--- src/rtl/rx_byte_packer.sv ---
// rx_byte_packer: detects link-up from a run of BC idle symbols, strips idles and packs payload bytes into 32-bit words.
// Latency: a word appears on data_out, with a one-cycle valid_out pulse, the cycle after the edge that samples its 4th payload byte.
// Backpressure: none; the consumer must accept every valid_out pulse.
//
// Ports:
//   clk4f     - byte clock, rising edge
//   reset     - asynchronous, active-high
//   data_in   - byte from the serial-to-parallel stage, qualified by valid_in
//   data_out  - packed word, first received byte in [31:24], last in [7:0]
//   valid_out - one-cycle pulse, data_out holds a new word
//   active    - high while the link is up (ACTIVE state)
//
// Optional feature, macro RX_PACKER_FLUSH_EN: a BC idle arriving mid-word flushes the
// partial word with unfilled lanes set to 8'h00. Without it, partial words wait across idles.
module rx_byte_packer #(
    parameter logic [7:0] BC_SYMBOL  = 8'hBC,
    parameter int         BC_COUNT   = 4,
    parameter int         LOSS_LIMIT = 8
) (
    input  logic        clk4f,
    input  logic        reset,
    input  logic [7:0]  data_in,
    input  logic        valid_in,
    output logic [31:0] data_out,
    output logic        valid_out,
    output logic        active
);

    localparam int BCW = $clog2(BC_COUNT + 1);
    localparam int LW  = $clog2(LOSS_LIMIT + 1);

    localparam logic [BCW-1:0] BC_LAST   = BCW'(BC_COUNT - 1);
    localparam logic [LW-1:0]  LOSS_LAST = LW'(LOSS_LIMIT - 1);
    localparam logic [LW-1:0]  LOSS_MAX  = LW'(LOSS_LIMIT);

    typedef enum logic {
        SEARCH = 1'b0,
        ACTIVE = 1'b1
    } state_t;

    state_t          state, state_nxt;
    logic [BCW-1:0]  bc_cnt, bc_nxt;
    logic [1:0]      byte_idx, idx_nxt;
    logic [LW-1:0]   loss_cnt, loss_nxt;
    logic [31:0]     hold, hold_nxt;
    logic [31:0]     dout_nxt;
    logic            vout_nxt;
    logic [31:0]     packed_w;
    logic            is_bc;

    assign is_bc = (data_in == BC_SYMBOL);

    // Holding register with the incoming byte dropped into its lane.
    // hold is cleared whenever a word leaves, so lanes past byte_idx are always zero.
    always_comb begin
        packed_w = hold;
        case (byte_idx)
            2'd0:    packed_w[31:24] = data_in;
            2'd1:    packed_w[23:16] = data_in;
            2'd2:    packed_w[15:8]  = data_in;
            default: packed_w[7:0]   = data_in;
        endcase
    end

    always_comb begin
        state_nxt = state;
        bc_nxt    = bc_cnt;
        idx_nxt   = byte_idx;
        loss_nxt  = loss_cnt;
        hold_nxt  = hold;
        dout_nxt  = data_out;
        vout_nxt  = 1'b0;

        case (state)
            SEARCH: begin
                if (valid_in) begin
                    if (is_bc) begin
                        if (bc_cnt == BC_LAST) begin
                            state_nxt = ACTIVE;
                            bc_nxt    = '0;
                            idx_nxt   = 2'd0;
                            loss_nxt  = '0;
                            hold_nxt  = 32'h0;
                        end else begin
                            bc_nxt = bc_cnt + 1'b1;
                        end
                    end else begin
                        bc_nxt = '0;
                    end
                end
            end

            ACTIVE: begin
                if (valid_in) begin
                    loss_nxt = '0;
                    if (is_bc) begin
`ifdef RX_PACKER_FLUSH_EN
                        if (byte_idx != 2'd0) begin
                            dout_nxt = hold;
                            vout_nxt = 1'b1;
                            idx_nxt  = 2'd0;
                            hold_nxt = 32'h0;
                        end
`endif
                    end else begin
                        idx_nxt = byte_idx + 2'd1;
                        if (byte_idx == 2'd3) begin
                            dout_nxt = packed_w;
                            vout_nxt = 1'b1;
                            hold_nxt = 32'h0;
                        end else begin
                            hold_nxt = packed_w;
                        end
                    end
                end else begin
                    if (loss_cnt == LOSS_LAST) begin
                        // Link lost: partial word is discarded, counters restart.
                        state_nxt = SEARCH;
                        bc_nxt    = '0;
                        idx_nxt   = 2'd0;
                        loss_nxt  = '0;
                        hold_nxt  = 32'h0;
                    end else if (loss_cnt != LOSS_MAX) begin
                        loss_nxt = loss_cnt + 1'b1;
                    end
                end
            end

            default: begin
                state_nxt = SEARCH;
            end
        endcase
    end

    always_ff @(posedge clk4f or posedge reset) begin
        if (reset) begin
            state     <= SEARCH;
            bc_cnt    <= '0;
            byte_idx  <= 2'd0;
            loss_cnt  <= '0;
            hold      <= 32'h0;
            data_out  <= 32'h0;
            valid_out <= 1'b0;
            active    <= 1'b0;
        end else begin
            state     <= state_nxt;
            bc_cnt    <= bc_nxt;
            byte_idx  <= idx_nxt;
            loss_cnt  <= loss_nxt;
            hold      <= hold_nxt;
            data_out  <= dout_nxt;
            valid_out <= vout_nxt;
            active    <= (state_nxt == ACTIVE);
        end
    end

endmodule

--- config.mk ---
export PLATFORM = ihp-sg13g2
export DESIGN_NAME = rx_byte_packer
export DESIGN_NICKNAME = d
export VERILOG_FILES = /design/src/rtl/rx_byte_packer.sv
export SDC_FILE = /design/constraint.sdc
export NUM_CORES = 1
export LEC_CHECK = 0
export BUFFER_PORTS_ARGS = -buffer_cell sg13g2_buf_4
export CORE_MARGIN = 24
export CORE_UTILIZATION = 60
export DETAILED_ROUTE_END_ITERATION = 10
export GPL_TIMING_DRIVEN = 0
export PLACE_DENSITY = 0.95
export SKIP_CTS_REPAIR_TIMING = 1
export SLEW_MARGIN = 20
export SYNTH_ARGS = -nofsm -noshare
export SYNTH_HDL_FRONTEND = slang
export SYNTH_SLANG_ARGS = --single-unit
--- constraint.sdc ---
create_clock -name clk4f -period 3.96 [get_ports clk4f]
set_clock_uncertainty 0.15 [all_clocks]
set_input_delay 0.792 -clock clk4f [delete_from_list [all_inputs] [get_ports clk4f]]
set_output_delay 0.792 -clock clk4f [all_outputs]
set_load 0.05 [all_outputs]
**Word level (Yosys, flattened, before mapping)**

Cells that the tools add are included.

- Register bits after elaboration: 75
- Word-level logic and storage cells: 75
- Input port bits: 11

- Muxes and demuxes: 42
- Reductions and logical operators: 6
- Add/subtract/negate cells: 3
- Eq/ne operators: 15
- Bitwise logic cells: 2

Operators with widths:

| cell | count |
|---|---|
| 2-to-1 mux 32 bit | 7 |
| case mux 32 bit (2 select lines) | 1 |
| 2-to-1 mux 8 bit | 4 |
| 2-to-1 mux 4 bit | 6 |
| 2-to-1 mux 3 bit | 5 |
| 2-to-1 mux 2 bit | 6 |
| 2-to-1 mux 1 bit | 9 |
| == test 8 bit (second input constant) | 1 |
| inequality test 2 bit (second input constant) | 4 |
| case mux 4 bit (2 select lines) | 1 |
| AND reduction 4 bit | 2 |
| case mux 3 bit (2 select lines) | 1 |
| AND reduction 5 bit | 1 |
| adder 4 x 1 -> 4 bit (second input constant) | 1 |
| == test 2 bit (second input constant) | 2 |
| == test 4 x 3 -> 1 bit (second input constant) | 1 |
| inequality test 4 x 2 -> 1 bit (second input constant) | 1 |
| inequality test 4 bit (second input constant) | 1 |
| case mux 2 bit (2 select lines) | 1 |
| adder 3 x 1 -> 3 bit (second input constant) | 1 |
| == test 3 x 2 -> 1 bit (second input constant) | 1 |
| inequality test 3 x 2 -> 1 bit (second input constant) | 1 |
| inequality test 3 bit (second input constant) | 1 |
| AND reduction 3 bit | 1 |
| other kinds (7) | 8 |

**Depth between registers and ports, before layout**

- Depth after elaboration: 7
- Mapped depth: 7
- Gate-level depth less buffers: 5

**Worst setup path before layout**

Ideal clock, no wire load.

- Path kind: input port to flip-flop
- Start: input data_in[0]
- End: register byte_idx[1]
- Slack: 2071 ps
- Buffers on the path: 2
- Arrival: 1612 ps
- Setup time: 127 ps
- Cell stages on the path: 7
- Required time: 3683 ps
- Cell sequence: nand2b_1 > nor4_2 > nand3b_1 > buf_2 > buf_4 > nand3_1 > o21ai_1

- Cells in the longest elaborated chain, start to end: 3

Ends and longest elaborated chain:

| what | RTL line | source |
|---|---|---|
| from (decl) | 22 | `input logic [7:0] data_in,` |
| == test 8 bit (*) | 51 | `assign is_bc = (data_in == BC_SYMBOL);` |
| inequality test 3 bit (no line) / inequality test 2 bit (equally long branches) | n/a |  |
| AND reduction 5 bit (no line) (*) | n/a |  |
| to (signal assigned) | 148 | `byte_idx <= idx_nxt;` |
| to (decl) | 43 | `logic [1:0] byte_idx, idx_nxt;` |

Every way passes the cells marked *; elsewhere a longest branch is shown, timed or not.
A chain may end at the register's enable or synchronous reset.

**Worst setup path in the final report**

Same ends and word-level chain as after synthesis.

==> key figures <==
Route
  • DRC Markers: 0
  • ANT nets after route: 0
  • Via count: 2,375
  • Detailed Route WL: 10,100 um
  • 1st-iter DRT viols: 202
  • DR WL/cell: 27.4 um
  • Detailed-route vias per instance: 6.47
  • DR pass1 iterations: 4

Power
  • Sequential share of power: 0.627
  • Maximum VDD drop: 2.21 mV
  • P per Cell Area: 220 nW/um2
  • Clk pwr share: 0.342
  • Leakage Power: 178 nW
  • Logic pwr share: 0.031
  • Psw: 0.223 mW
  • Internal: 1.25 mW
  • Switch share: 0.151

Yosys
  • Post-Syn Area: 5420 um2
  • Simple-gate share of the synthesized area: 0.160
  • Complex-gate fraction of the synthesized area: 0.0802
  • Syn_area_per_cell: 20.2 um2
  • #FFs+latches synth: 67
  • Mapped Cells: 268
  • Xor and xnor area share after synthesis: 0
  • Post-synth net total: 279
  • Mux cell area share after synthesis: 0.114
  • Yosys warns: 1
  • Sequential element share of the synthesized area: 0.605
  • Largest family of logic cells by synthesized area: simple AND/OR/NAND/NOR gates
  • Netlist cell types: 25

GRT
  • Vias in the first global route: 2,453
  • Number of antenna violations at the first check in global routing: 0
  • Grt ovf: 0
  • First-pass GRT wire length: 16,000 um
  • GRT Total Usage: 0.0723
  • Largest net degree at the start of global routing: 17

STA
  • Endpoints failing setup: 0
  • Worst Tran Pin Value: 0.366 ns
  • Fin crit share: 0.561
  • Max-fanout violation count: 1
  • RSZ-0062 raised after global routing: no
  • Worst hold margin: 0.142 ns
  • Fin crit period: 2.22 ns
  • Max Slew Vio Count: 0
  • Setup TNS: 0 ns
  • Peak Freq: 450 MHz
  • Worst relative slew slack: 0.854
  • Final hold vios: 0

Clock tree
  • Worst skew pair latency: 0.33 ns
  • Inserted Clock Buffers: 17
  • TritonCTS clock tree: built
  • CTS H-tree depth: 4
  • Total clock sinks: 67
  • Clk buf depth: 2
  • Clk slew on worst S/H paths: 0.03 ns
  • Root Driver: buf_4

Floorplanning
  • Die outline width: 143 um
  • Area of the core: 8620 um2
  • Taps Inserted: 0
  • Site row count: 24
  • Initial Util: 0.629
  • Die Height: 143 um
  • Die footprint: 20,500 um2
  • IO Count: 45

Setup path
  • CP required: 4.00 ns
  • Worst EP arrival: 2.27 ns
  • Critical path class: input pin to flop
  • Crit path max-delay family: simple AND/OR/NAND/NOR gates
  • CP Max Fanout: 8
  • Crit end category: flop
  • Worst path buffer plus inverter count: 5
  • CP max-delay cell: nor4_2
  • Max stage delay on crit path: 0.36 ns
  • CP cell instances: buf_4 > nand2b_1 > nor4_2 > nand3b_1 > buf_2 > buf_1 > buf_4 > buf_1 > nand3_1 > o21ai_1
  • Critical Path Start Type: input pin

Final layout
  • Most frequent cells in the layout: 67 x dfrbpq_1, 49 x buf_4, 34 x mux2_1
  • Most common cell after layout, fill and taps aside: dfrbpq_1
  • Final-stage net count: 367
  • Area Growth Syn to Fin: 23.7%
  • N_diodes: 0
  • Layout cell share with drive strength beyond 1: 0.199

Run status
  • Outcome: finished with violations
  • Failing checks: fanout limit

Job
  • Max-Cap Viols: 0

Placement
  • GP Congestion: 0.473
  • Buffers on Ports: 44
  • HPWL after detailed placement: 7700 um

Min path
  • Hold crit path type: flop to flop
[worst register-to-register path, delay by kind of cell, from the launching register on]
family	cells	stage delay [ns]
buffers and inverters	5	0.69
AND/OR/NAND/NOR	2	0.38
AO/OA/AOI/OAI	2	0.22
flip-flops	1	0.19
[state kept, by name, indices dropped and copies added (netlist names)]
name and count:
state 1, bc_cnt 3, data_out 32, valid_out 1, byte_idx 2, hold 24
loss_cnt 4
[synth_stat cells]
library cell,number,share of area
nor2_2,1,0.0020
nand2_1,18,0.024
nor4_1,2,0.0040
buf_2,5,0.0084
nor4_2,1,0.0040
or4_1,1,0.0027
dfrbpq_1,67,0.61
buf_4,4,0.011
and3_1,2,0.0047
nand3_1,20,0.033
nor3_1,10,0.017
nand2b_1,14,0.023
inv_1,15,0.015
and2_1,5,0.0084
and4_1,5,0.013
a22oi_1,7,0.014
nand3b_1,2,0.0047
mux2_1,34,0.11
a21oi_2,1,0.0027
buf_1,5,0.0067
a21o_1,5,0.012
a21oi_1,3,0.0050
o21ai_1,28,0.047
nor2_1,10,0.013
nor2b_1,3,0.0050
[cells by family (layout without fill, tap and decap cells)]
family,Yosys count,in the layout
mux,34,34
compound gates,44,44
simple gates,94,94
buf+inv,29,128
flops,67,67
[metal layers]
layer	GRT usage	routed length, um	up-vias	share of wire
Metal2	0.183	5150	1081	0.51
Metal3	0.109	4170	100	0.41
Metal4	0.00621	702	2	0.070
Metal1	-	-	1192	-
Metal5	0	33	-	0.0033
[path summary, 6_finish.rpt]
path                            cells after the start  slack (ns)       start           end
worst max-delay path                               10        1.74  data_in[0]   byte_idx[1]
worst min-delay path                                2        0.14    hold[14]      hold[14]
worst max register to register                      9        2.21       state      hold[13]
worst min register to register                      2        0.14    hold[14]      hold[14]
max in group asynchronous                           5        2.47       reset  data_out[21]
min in group asynchronous                           4        0.84       reset     bc_cnt[1]
[power by group through the flow]
stage	combinational, mW	clock (mW)	sequential [mW]
after floorplan	0.0169	0	0.941
after global placement	0.0414	0	0.936
after detailed placement	0.0461	0	0.934
after CTS	0.0465	0.511	0.925
after global routing	0.0501	0.546	0.924
final	0.0462	0.504	0.925
[per-stage QoR]
step	instance area [um2]	setup slack (ns)	util	cells	power, mW
2_1_floorplan	5420	1.64	-	268	0.958
3_3_place_gp	6060	1.27	0.703	312	0.977
3_5_place_dp	6240	1.51	0.724	337	0.980
4_1_cts	6710	1.79	0.778	367	1.48
5_1_grt	6710	1.70	0.778	367	1.52
6_report	6710	1.74	0.778	367	1.47
[layout make-up]
cell class                      count  area [um2]
Timing Repair Buffer               69         820
Multi-Input combinational cell    172        1920
Buffer                             14         140
Clock inverter                     13        70.8
Fill cell                         316        1920
Clock buffer                       17         392
Sequential cell                    67        3280
Inverter                           15        81.6
(Power assumes the default switching activity.)
